==> config.mk <==
export PLATFORM = ihp-sg13g2
export DESIGN_NAME = axi_lite_reg_slave
export DESIGN_NICKNAME = d
export VERILOG_FILES = /design/src/rtl/axi_lite_pkg.sv /design/src/rtl/axi_lite_reg_bank.sv /design/src/rtl/axi_lite_reg_slave.sv
export SDC_FILE = /design/constraint.sdc
export NUM_CORES = 1
export LEC_CHECK = 0
export ABC_AREA = 1
export BUFFER_PORTS_ARGS = -buffer_cell sg13g2_buf_4
export CAP_MARGIN = 20
export CORE_MARGIN = 20
export CORE_UTILIZATION = 45
export DETAILED_ROUTE_END_ITERATION = 7
export PLACE_DENSITY = 0.68
export SLEW_MARGIN = 20
export SYNTH_ARGS = -nofsm -noshare
export SYNTH_HDL_FRONTEND = slang
export SYNTH_SLANG_ARGS = --single-unit
==> constraint.sdc <==
create_clock -name clk -period 1.6 [get_ports clk]
set_clock_uncertainty 0.15 [all_clocks]
set_input_delay 0.16 -clock clk [delete_from_list [all_inputs] [get_ports clk]]
set_output_delay 0.16 -clock clk [all_outputs]
set_load 0.005 [all_outputs]
==> src/rtl/axi_lite_pkg.sv <==
// rtl/axi_lite_pkg.sv - shared types and helpers for the AXI-Lite register slave
package axi_lite_pkg;

  typedef enum logic [1:0] {
    OKAY   = 2'b00,
    SLVERR = 2'b10
  } resp_e;

  typedef enum logic {
    W_COLLECT = 1'b0,
    W_RESP    = 1'b1
  } wr_state_e;

  typedef enum logic {
    R_IDLE = 1'b0,
    R_RESP = 1'b1
  } rd_state_e;

  function automatic int strb_width(input int data_width);
    return data_width / 8;
  endfunction

endpackage

==> src/rtl/axi_lite_reg_bank.sv <==
// rtl/axi_lite_reg_bank.sv - register storage with byte-strobe merge, read-only masking and write pulses
module axi_lite_reg_bank
  import axi_lite_pkg::*;
#(
  parameter int                    DATA_WIDTH = 32,
  parameter int                    NUM_REGS   = 16,
  parameter logic [NUM_REGS-1:0]   RO_MASK    = '0,
  parameter logic [DATA_WIDTH-1:0] RESET_VAL  = '0
) (
  input  logic                           clk,
  input  logic                           rst_n,
  input  logic                           wr_req_i,
  input  logic [7:0]                     wr_idx_i,
  input  logic [DATA_WIDTH-1:0]          wr_data_i,
  input  logic [DATA_WIDTH/8-1:0]        wr_strb_i,
  output logic                           wr_ro_o,
  output logic [NUM_REGS*DATA_WIDTH-1:0] regs_o,
  output logic [NUM_REGS-1:0]            wr_pulse_o
);

  localparam int STRB_W = strb_width(DATA_WIDTH);

  logic [DATA_WIDTH-1:0] regs_q [NUM_REGS];
  logic [DATA_WIDTH-1:0] regs_d [NUM_REGS];
  logic [NUM_REGS-1:0]   pulse_q, pulse_d;
  logic                  hit_ro;

  always_comb begin
    hit_ro = 1'b0;
    for (int i = 0; i < NUM_REGS; i++) begin
      if (wr_idx_i == 8'(i)) hit_ro = RO_MASK[i];
    end
  end

  assign wr_ro_o = hit_ro;

  // A write with no strobes still counts as a write and pulses.
  always_comb begin
    pulse_d = '0;
    for (int i = 0; i < NUM_REGS; i++) begin
      regs_d[i] = regs_q[i];
      if (wr_req_i && !RO_MASK[i] && (wr_idx_i == 8'(i))) begin
        pulse_d[i] = 1'b1;
        for (int b = 0; b < STRB_W; b++) begin
          if (wr_strb_i[b]) regs_d[i][b*8 +: 8] = wr_data_i[b*8 +: 8];
        end
      end
    end
  end

  always_ff @(posedge clk or negedge rst_n) begin
    if (!rst_n) begin
      for (int i = 0; i < NUM_REGS; i++) regs_q[i] <= RESET_VAL;
      pulse_q <= '0;
    end else begin
      for (int i = 0; i < NUM_REGS; i++) regs_q[i] <= regs_d[i];
      pulse_q <= pulse_d;
    end
  end

  for (genvar g = 0; g < NUM_REGS; g++) begin : g_flat
    assign regs_o[g*DATA_WIDTH +: DATA_WIDTH] = regs_q[g];
  end

  assign wr_pulse_o = pulse_q;

endmodule

==> src/rtl/axi_lite_reg_slave.sv <==
// rtl/axi_lite_reg_slave.sv - AXI-Lite slave terminating the bus into a bank of memory-mapped registers
module axi_lite_reg_slave
  import axi_lite_pkg::*;
#(
  parameter int                    ADDR_WIDTH = 32,
  parameter int                    DATA_WIDTH = 32,
  parameter int                    ID_WIDTH   = 4,
  parameter int                    NUM_REGS   = 16,
  parameter logic [NUM_REGS-1:0]   RO_MASK    = '0,
  parameter logic [DATA_WIDTH-1:0] RESET_VAL  = '0
) (
  input  logic                           clk,
  input  logic                           rst,
  input  logic [ADDR_WIDTH-1:0]          araddr,
  input  logic [ID_WIDTH-1:0]            arid,
  input  logic                           arvalid,
  output logic                           arready,
  input  logic [ADDR_WIDTH-1:0]          awaddr,
  input  logic [ID_WIDTH-1:0]            awid,
  input  logic                           awvalid,
  output logic                           awready,
  input  logic [DATA_WIDTH-1:0]          wdata,
  input  logic [DATA_WIDTH/8-1:0]        wstrb,
  input  logic                           wvalid,
  output logic                           wready,
  output logic [DATA_WIDTH-1:0]          rdata,
  output logic [ID_WIDTH-1:0]            rid,
  output logic [1:0]                     rresp,
  output logic                           rvalid,
  input  logic                           rready,
  output logic [ID_WIDTH-1:0]            bid,
  output logic [1:0]                     bresp,
  output logic                           bvalid,
  input  logic                           bready,
  output logic [NUM_REGS*DATA_WIDTH-1:0] regs_o,
  output logic [NUM_REGS-1:0]            wr_pulse_o
);

  localparam int ADDR_LSB = $clog2(DATA_WIDTH / 8);

  // Address decode: bits above the 8-bit index field or an index past the bank are errors.
  logic [7:0] ar_idx, aw_idx;
  logic       ar_err, aw_err;
  logic       unused_addr_bits;

  assign ar_idx = araddr[ADDR_LSB +: 8];
  assign aw_idx = awaddr[ADDR_LSB +: 8];
  assign ar_err = ((araddr >> (ADDR_LSB + 8)) != '0) || ({1'b0, ar_idx} >= 9'(NUM_REGS));
  assign aw_err = ((awaddr >> (ADDR_LSB + 8)) != '0) || ({1'b0, aw_idx} >= 9'(NUM_REGS));
  assign unused_addr_bits = ^{araddr[ADDR_LSB-1:0], awaddr[ADDR_LSB-1:0]};

  wr_state_e               wr_state_q, wr_state_d;
  logic                    aw_held_q, aw_held_d;
  logic [7:0]              aw_idx_q, aw_idx_d;
  logic                    aw_err_q, aw_err_d;
  logic [ID_WIDTH-1:0]     awid_q, awid_d;
  logic                    w_held_q, w_held_d;
  logic [DATA_WIDTH-1:0]   wdata_q, wdata_d;
  logic [DATA_WIDTH/8-1:0] wstrb_q, wstrb_d;
  logic [ID_WIDTH-1:0]     bid_q, bid_d;
  resp_e                   bresp_q, bresp_d;
  logic                    commit, wr_ro;

  rd_state_e               rd_state_q, rd_state_d;
  logic [DATA_WIDTH-1:0]   rdata_q, rdata_d;
  logic [ID_WIDTH-1:0]     rid_q, rid_d;
  resp_e                   rresp_q, rresp_d;
  logic [DATA_WIDTH-1:0]   rd_word;

  assign commit = aw_held_q && w_held_q && (wr_state_q == W_COLLECT);

  axi_lite_reg_bank #(
    .DATA_WIDTH (DATA_WIDTH),
    .NUM_REGS   (NUM_REGS),
    .RO_MASK    (RO_MASK),
    .RESET_VAL  (RESET_VAL)
  ) u_bank (
    .clk        (clk),
    .rst_n      (rst),
    .wr_req_i   (commit && !aw_err_q),
    .wr_idx_i   (aw_idx_q),
    .wr_data_i  (wdata_q),
    .wr_strb_i  (wstrb_q),
    .wr_ro_o    (wr_ro),
    .regs_o     (regs_o),
    .wr_pulse_o (wr_pulse_o)
  );

  always_comb begin
    aw_held_d  = aw_held_q;
    aw_idx_d   = aw_idx_q;
    aw_err_d   = aw_err_q;
    awid_d     = awid_q;
    w_held_d   = w_held_q;
    wdata_d    = wdata_q;
    wstrb_d    = wstrb_q;
    bid_d      = bid_q;
    bresp_d    = bresp_q;
    wr_state_d = wr_state_q;
    awready    = !aw_held_q;
    wready     = !w_held_q;
    bvalid     = (wr_state_q == W_RESP);

    if (awvalid && !aw_held_q) begin
      aw_held_d = 1'b1;
      aw_idx_d  = aw_idx;
      aw_err_d  = aw_err;
      awid_d    = awid;
    end
    if (wvalid && !w_held_q) begin
      w_held_d = 1'b1;
      wdata_d  = wdata;
      wstrb_d  = wstrb;
    end

    case (wr_state_q)
      W_COLLECT: begin
        if (commit) begin
          aw_held_d  = 1'b0;
          w_held_d   = 1'b0;
          bid_d      = awid_q;
          bresp_d    = (aw_err_q || wr_ro) ? SLVERR : OKAY;
          wr_state_d = W_RESP;
        end
      end
      W_RESP: begin
        if (bready) wr_state_d = W_COLLECT;
      end
      default: wr_state_d = W_COLLECT;
    endcase
  end

  always_comb begin
    rd_word = '0;
    for (int i = 0; i < NUM_REGS; i++) begin
      if (ar_idx == 8'(i)) rd_word = regs_o[i*DATA_WIDTH +: DATA_WIDTH];
    end
  end

  // The read samples the register output before any same-edge commit lands.
  always_comb begin
    rd_state_d = rd_state_q;
    rdata_d    = rdata_q;
    rid_d      = rid_q;
    rresp_d    = rresp_q;
    arready    = (rd_state_q == R_IDLE);
    rvalid     = (rd_state_q == R_RESP);

    case (rd_state_q)
      R_IDLE: begin
        if (arvalid) begin
          rid_d      = arid;
          rdata_d    = ar_err ? '0 : rd_word;
          rresp_d    = ar_err ? SLVERR : OKAY;
          rd_state_d = R_RESP;
        end
      end
      R_RESP: begin
        if (rready) rd_state_d = R_IDLE;
      end
      default: rd_state_d = R_IDLE;
    endcase
  end

  always_ff @(posedge clk or negedge rst) begin
    if (!rst) begin
      wr_state_q <= W_COLLECT;
      aw_held_q  <= 1'b0;
      aw_idx_q   <= '0;
      aw_err_q   <= 1'b0;
      awid_q     <= '0;
      w_held_q   <= 1'b0;
      wdata_q    <= '0;
      wstrb_q    <= '0;
      bid_q      <= '0;
      bresp_q    <= OKAY;
      rd_state_q <= R_IDLE;
      rdata_q    <= '0;
      rid_q      <= '0;
      rresp_q    <= OKAY;
    end else begin
      wr_state_q <= wr_state_d;
      aw_held_q  <= aw_held_d;
      aw_idx_q   <= aw_idx_d;
      aw_err_q   <= aw_err_d;
      awid_q     <= awid_d;
      w_held_q   <= w_held_d;
      wdata_q    <= wdata_d;
      wstrb_q    <= wstrb_d;
      bid_q      <= bid_d;
      bresp_q    <= bresp_d;
      rd_state_q <= rd_state_d;
      rdata_q    <= rdata_d;
      rid_q      <= rid_d;
      rresp_q    <= rresp_d;
    end
  end

  assign bid   = bid_q;
  assign bresp = bresp_q;
  assign rdata = rdata_q;
  assign rid   = rid_q;
  assign rresp = rresp_q;

endmodule

==> reports/summary.txt, run 1 <==
Worst-path clk slew - 0.02 ns
Simple-Gate Fraction of Synth Area - 24.34%
XOR/XNOR Fraction of Synth Area - 0%
final period utilization - 106.7%
Post-DP HPWL - 145500 microns
actual slew at the worst max-slew pin - 0.3307 ns
Mapped Avg Cell Area - 15.63 sq um
row count - 95
type of origin of the critical path - flop
setup slack after layout - -0.1078 ns
Tap Cells - 0
root buffer cell - buf_16
max-fanout violation count - 1
largest family of logic cells by synthesized area - simple AND/OR/NAND/NOR gates
outcome - finished with violations
Worst Setup EP - u_bank.regs_o[155]
VDD IR max - 0.01352 V
Reg2Reg Setup Slack - -0.11 ns
Worst setup EP type - flop
Post-layout nets - 5235
Worst Hold Class - flop to flop
pin count of the biggest net entering global routing - 17
Mapped Area - 60130 sq um
die area - 164500 sq um
post-layout minimum cycle time - 1.708 ns
core area - 131200 sq um
multiplexer share of the synthesized area - 0.5823%
fraction of layout cells with a size suffix above 1 - 30.74%
Num Clock Sinks - 623
Worst Setup Path Type - flop to flop
routed wire length - 180700 microns
total I/O pin count - 692
Die X - 405.6 microns
ANT cells - 0
Max Root-Sink Buffers - 3
Max FO, Critical Path - 5
DRC viols - 0
drt first pass iters - 5
IO buf count - 685
compound-gate portion of the synthesized area - 8.388%
Inst Count DP - 4884
Unique masters post-synth - 28
Worst Setup SP - w_held_q
routed length on Metal2 - 87200 microns
synth warn - 1
P&R area growth vs syn - 32.45%
total global-route track usage - 13.72%
ys flop type - dfrbpq_1
Max-slew headroom - 86.81%
global-route wire length before repair - 251600 microns
sequential area share after synthesis - 50.75%
max layer used - Metal5
Worst R2R End - u_bank.regs_o[155]
Non-Filler Instances - 5121
gp weighted congestion - 0.6268
Leakage - 3905 nW
initial antenna violation count - 0
worst r2r src - w_held_q
1st-iter DRT viols - 1933
placed cell areas - 71190 sq um
# setup viols final - 332
Yosys reg bits - 623
GRT overflow - 0
R2R depth - 12
vias in the first global route - 29482
Filler cells - 6705
fin area - 79640 sq um
die height - 405.6 microns
Critical Path RT - 1.65 ns
Metal3 wire len - 86080 microns
Clock Latency Late Sink - 0.35 ns
CTS tree - done
Crit path arrival time - 1.76 ns
DRT antenna net count - 0
CTS Buf Count - 95
violated checks - fanout limit, setup timing
via-per-instance ratio - 5.904
PwrDens - 572.6 nW/um^2
Max Clk Rate - 585.6 MHz
worst hold slack - 0.1361 ns
Syn Inst Count - 3848
DR WL/cell - 35.28 microns
Max-Cap Viols - 0
Slew Viols, Final - 0
H-tree depth - 4
Final Hold Viols - 0
via count - 30234
Metal4 wire length - 7230 microns
Starting Density - 45.84%
unrepaired setup endpoints after global routing - yes
layout make-up:
cell class	instances	area (sq um)	share of cell area [%]
Clock buffer	97	4400	5.524
Clock inverter	1	5.443	0.006834
Inverter	562	3157	3.964
Multi-Input combinational cell	2341	20600	25.87
Sequential cell	623	30520	38.32
Tie cell	2	14.52	0.01822
Timing Repair Buffer	1495	20940	26.29
stage by stage:
stage / power [mW] / util [%] / setup WS, ns / TNS [ns]
after floorplan: 27.57 / - / 0.1687 / 0
after global routing: 46.84 / 60.72 / -0.1728 / -44.42
after CTS: 45.42 / 59.41 / -0.08498 / -10.64
after global placement: 31.79 / 54.27 / -0.1207 / -8.628
after detailed placement: 31.90 / 54.27 / -0.1563 / -20.86
final: 45.61 / 60.72 / -0.1078 / -10.83
sequential cells by signal, indices dropped and copies added (netlist names):
register           cells
u_bank.regs_o        512
rdata                 32
wdata_q               32
u_bank.wr_pulse_o     16
aw_idx_q               8
awid_q                 4
bid                    4
rid                    4
wstrb_q                4
aw_err_q               1
aw_held_q              1
bresp                  1
bvalid                 1
rresp                  1
rvalid                 1
w_held_q               1
cells in the final DEF (no fill, tap or decap), drive strengths merged:
cell         Yosys  final
a21oi           41     41
and2            16     16
buf            321   1527
dfrbpq         623    623
dlygate4sd3      0     65
inv            562    563
mux2            19     19
nand2          841    841
nand2b           1      1
nand3            1      1
nand4            7      7
nor2           369    369
nor3           517    517
nor4            11     11
o21ai          515    515
or2              3      3
tielo            1      2
cell families (layout without fill, tap and decap cells):
family	after synthesis	in the layout
AOI/OAI and AO/OA	556	556
buffers and inverters	883	2155
DFF	623	623
muxes	19	19
other	1	2
and+or+nand+nor	1766	1766
critical path, stage by stage, from the launching register on:
cell	delay, ns
dfrbpq_2	0.19
inv_4	0.03
nor3_2	0.19
inv_8	0.05
nor2_2	0.10
inv_4	0.06
nor3_2	0.13
buf_1	0.10
and2_2	0.13
buf_8	0.09
nand2_2	0.14
buf_8	0.13
o21ai_1	0.08
what timing repair did:
item	in CTS	in global routing
pin swaps	11	15
hold endpoints to repair	57	7
hold buffers	63	2
setup buffers	37	45
setup endpoints to repair	472	512
resized for setup	138	209
routing by layer:
layer   GRT usage [%]  up-vias
Metal1              -    15123
Metal2          31.56    14157
Metal3          23.71      941
Metal4         0.3502       13
Metal5              0        -
power breakdown:
part | internal (mW) | switching (mW) | total [mW]
Clock | 8.80 | 4.75 | 13.6
Sequential | 23.8 | 1.27 | 25.1
Combinational | 2.84 | 4.14 | 6.98
Total | 35.4 | 10.2 | 45.6
how the worst min path moves through the flow:
stage / startpoint / end / slack (ns) / cells past startpoint
floorplan: bready / bvalid / 0.08 / 1
global placement: wdata_q[6] / wdata_q[6] / 0.13 / 2
detailed placement: wdata_q[17] / wdata_q[17] / 0.13 / 2
CTS: arvalid / rvalid / 0.008 / 5
global route: araddr[23] / rdata[1] / 0.03 / 8
finish: wdata_q[17] / wdata_q[17] / 0.14 / 2
synth_stat cells (3+ instances only):
library cell	count	share of area (%)
nand2_1	649	7.8
dfrbpq_1	623	51
inv_1	524	4.7
o21ai_1	515	7.8
nor3_1	512	7.7
nor2_1	362	4.4
nand2_2	192	3.5
buf_8	89	3.5
buf_1	85	1.0
buf_2	75	1.1
buf_16	64	4.8
a21oi_1	41	0.62
inv_2	34	0.41
mux2_1	16	0.48
and2_2	12	0.22
nor4_1	11	0.20
buf_4	8	0.19
nand4_1	7	0.13
nor2_2	7	0.13
nor3_2	5	0.14
and2_1	4	0.060
mux2_2	3	0.10
or2_1	3	0.045
Power figures use the tool's default switching activity.
==> run 2, diff against run 1 <==
PLACE_DENSITY = 0.71   (was 0.68)
clock period = 1.5 ns   (was 1.6 ns; I/O delays follow)
==> run 2 against run 1 <==
Compared with the run above: the run still ends with fanout limit, setup timing unresolved; wire length increased by 1.7%; core utilization is 1.5 points higher; combinational power rose by 11%.
==> reports/summary.txt, run 2 (synthesis results as in run 1) <==
Max-Cap Viols - 0 (unchanged)
commonest non-fill, non-tap cell in the layout - buf_4 (unchanged)
total global-route track usage - 13.95% (was 13.72%)
via count - 31270 (was 30234)
global-route wire length before repair - 257100 microns (was 251600 microns)
outcome - finished with violations (unchanged)
Critical Path RT - 1.58 ns (was 1.65 ns)
H-tree depth - 4 (unchanged)
commonest cells after routing, fill and taps aside - buf_4, dfrbpq_1, inv_1 (unchanged)
dpl ws - -0.2645 ns (was -0.1563 ns)
max-fanout violation count - 1 (unchanged)
die area - 164500 sq um (unchanged)
Post-DP HPWL - 146700 microns (was 145500 microns)
DRT antenna net count - 0 (unchanged)
row count - 95 (unchanged)
gp weighted congestion - 0.6258 (was 0.6268)
Max-slew headroom - 85.31% (was 86.81%)
VDD IR max - 0.01773 V (was 0.01352 V)
Num Clock Sinks - 623 (unchanged)
Slew Viols, Final - 0 (unchanged)
type of origin of the critical path - flop (unchanged)
total I/O pin count - 692 (unchanged)
worst hold slack - 0.1269 ns (was 0.1361 ns)
Max Clk Rate - 573.4 MHz (was 585.6 MHz)
final period utilization - 116.3% (was 106.7%)
Leakage - 3871 nW (was 3905 nW)
Metal4 wire length - 8845 microns (was 7230 microns)
fraction of layout cells with a size suffix above 1 - 33.01% (was 30.74%)
DR WL/cell - 35.32 microns (was 35.28 microns)
Worst Hold Class - flop to flop (unchanged)
Worst-path clk slew - 0.02 ns (about the same)
post-layout minimum cycle time - 1.744 ns (was 1.708 ns)
Worst Setup SP - aw_held_q (was w_held_q)
drt first pass iters - 5 (unchanged)
pin count of the biggest net entering global routing - 17 (unchanged)
Clock Latency Late Sink - 0.36 ns (was 0.35 ns)
Crit path arrival time - 1.82 ns (was 1.76 ns)
unrepaired setup endpoints after global routing - yes (unchanged)
CTS tree - done (unchanged)
worst r2r src - aw_held_q (was w_held_q)
actual slew at the worst max-slew pin - 0.3683 ns (was 0.3307 ns)
Final Util - 62.19% (was 60.72%)
vias in the first global route - 29881 (was 29482)
via-per-instance ratio - 6.010 (was 5.904)
Metal3 wire len - 86030 microns (was 86080 microns)
root buffer cell - buf_16 (unchanged)
initial antenna violation count - 0 (unchanged)
PwrDens - 599.4 nW/um^2 (was 572.6 nW/um^2)
Register Area - 30530 sq um (was 30520 sq um)
Post-layout nets - 5316 (was 5235)
1st-iter DRT viols - 2194 (was 1933)
core area - 131200 sq um (unchanged)
Worst Setup Path Type - flop to flop (unchanged)
# setup viols final - 528 (was 332)
violated checks - fanout limit, setup timing (unchanged)
DRC viols - 0 (unchanged)
routed wire length - 183800 microns (was 180700 microns)
Tap Cells - 0 (unchanged)
Final Hold Viols - 0 (unchanged)
setup slack after layout - -0.2440 ns (was -0.1078 ns)
routed length on Metal2 - 88700 microns (was 87200 microns)
Die X - 405.6 microns (unchanged)
Worst setup EP type - flop (unchanged)
CTS Buf Count - 95 (unchanged)
hold path startpoint - wdata_q[24] (was wdata_q[17])
Starting Density - 45.84% (unchanged)
max reg flops - 512 (unchanged)
GRT overflow - 0 (unchanged)
Max FO, Critical Path - 8 (was 5)
die height - 405.6 microns (unchanged)
multi-input logic area - 20860 sq um (was 20600 sq um)
Filler cells - 6411 (was 6705)
IO buf count - 685 (unchanged)
P&R area growth vs syn - 35.65% (was 32.45%)
Max Root-Sink Buffers - 3 (unchanged)
==> run 2: area by class of cell <==
| cell class | count | area share [%] |
|---|---|---|
| Sequential cell | 623 | 37.42 |
| Timing Repair Buffer | 1576 | 27.71 |
| Multi-Input combinational cell | 2341 | 25.57 |
| Clock buffer | 97 | 5.394 |
| Inverter | 562 | 3.873 |
| Tie cell | 2 | 0.01779 |
| Clock inverter | 1 | 0.006673 |
| Antenna cell | 1 | 0.006673 |
==> run 2: report_power, final <==
| group | switching, mW | internal [mW] |
|---|---|---|
| logic | 4.49 | 3.23 |
| registers | 1.37 | 25.4 |
| clock network | 5.03 | 9.39 |
| total | 10.9 | 38.0 |
==> run 2: per-stage QoR <==
step,cell area (sq um),setup TNS (ns),cells,total power [mW]
6_report,81570,-60.90,5203,48.89
5_1_grt,81560,-81.09,5202,50.27
4_1_cts,79190,-51.59,5143,48.56
3_5_place_dp,72040,-64.15,4940,34.10
3_3_place_gp,71980,-44.08,4932,33.95
2_1_floorplan,60140,0,3849,29.41
==> run 2: critical path: stages, from the launching register on <==
cell and delay, ns:
dfrbpq_2 0.21, inv_8 0.03, nor3_2 0.17, inv_8 0.05, nor2_2 0.11, inv_4 0.06, nor3_2 0.12, buf_2 0.11
and2_2 0.13, buf_8 0.08, buf_1 0.08, nand2_2 0.13, buf_8 0.13, o21ai_1 0.09
==> run 2: routing by layer <==
layer | vias to the layer above | share of wire, % | global-route usage, %
Metal2 | 14718 | 48 | 32.34
Metal1 | 15306 | - | -
Metal4 | 26 | 4.8 | 0.5761
Metal5 | - | 0.11 | 0
Metal3 | 1220 | 47 | 23.72
==> run 2: path summary, 6_finish.rpt <==
check                                endpoint  slack (ns)  cells past startpoint
min                        u_bank.regs_o[344]        0.13                      2
max                        u_bank.regs_o[403]       -0.24                     13
max in group asynchronous         wdata_q[25]        0.16                      6
min reg2reg                u_bank.regs_o[344]        0.13                      2
max reg2reg                u_bank.regs_o[403]       -0.24                     13
min in group asynchronous           rdata[14]        0.46                      3
==> run 2: timing repair <==
action,CTS,global route
endpoints found under the hold margin,57,3
hold buffers,70,2
endpoints found under the setup margin,544,534
gates resized for setup,195,275
pin swaps,23,22
gates cloned,0,0
setup buffers,39,65
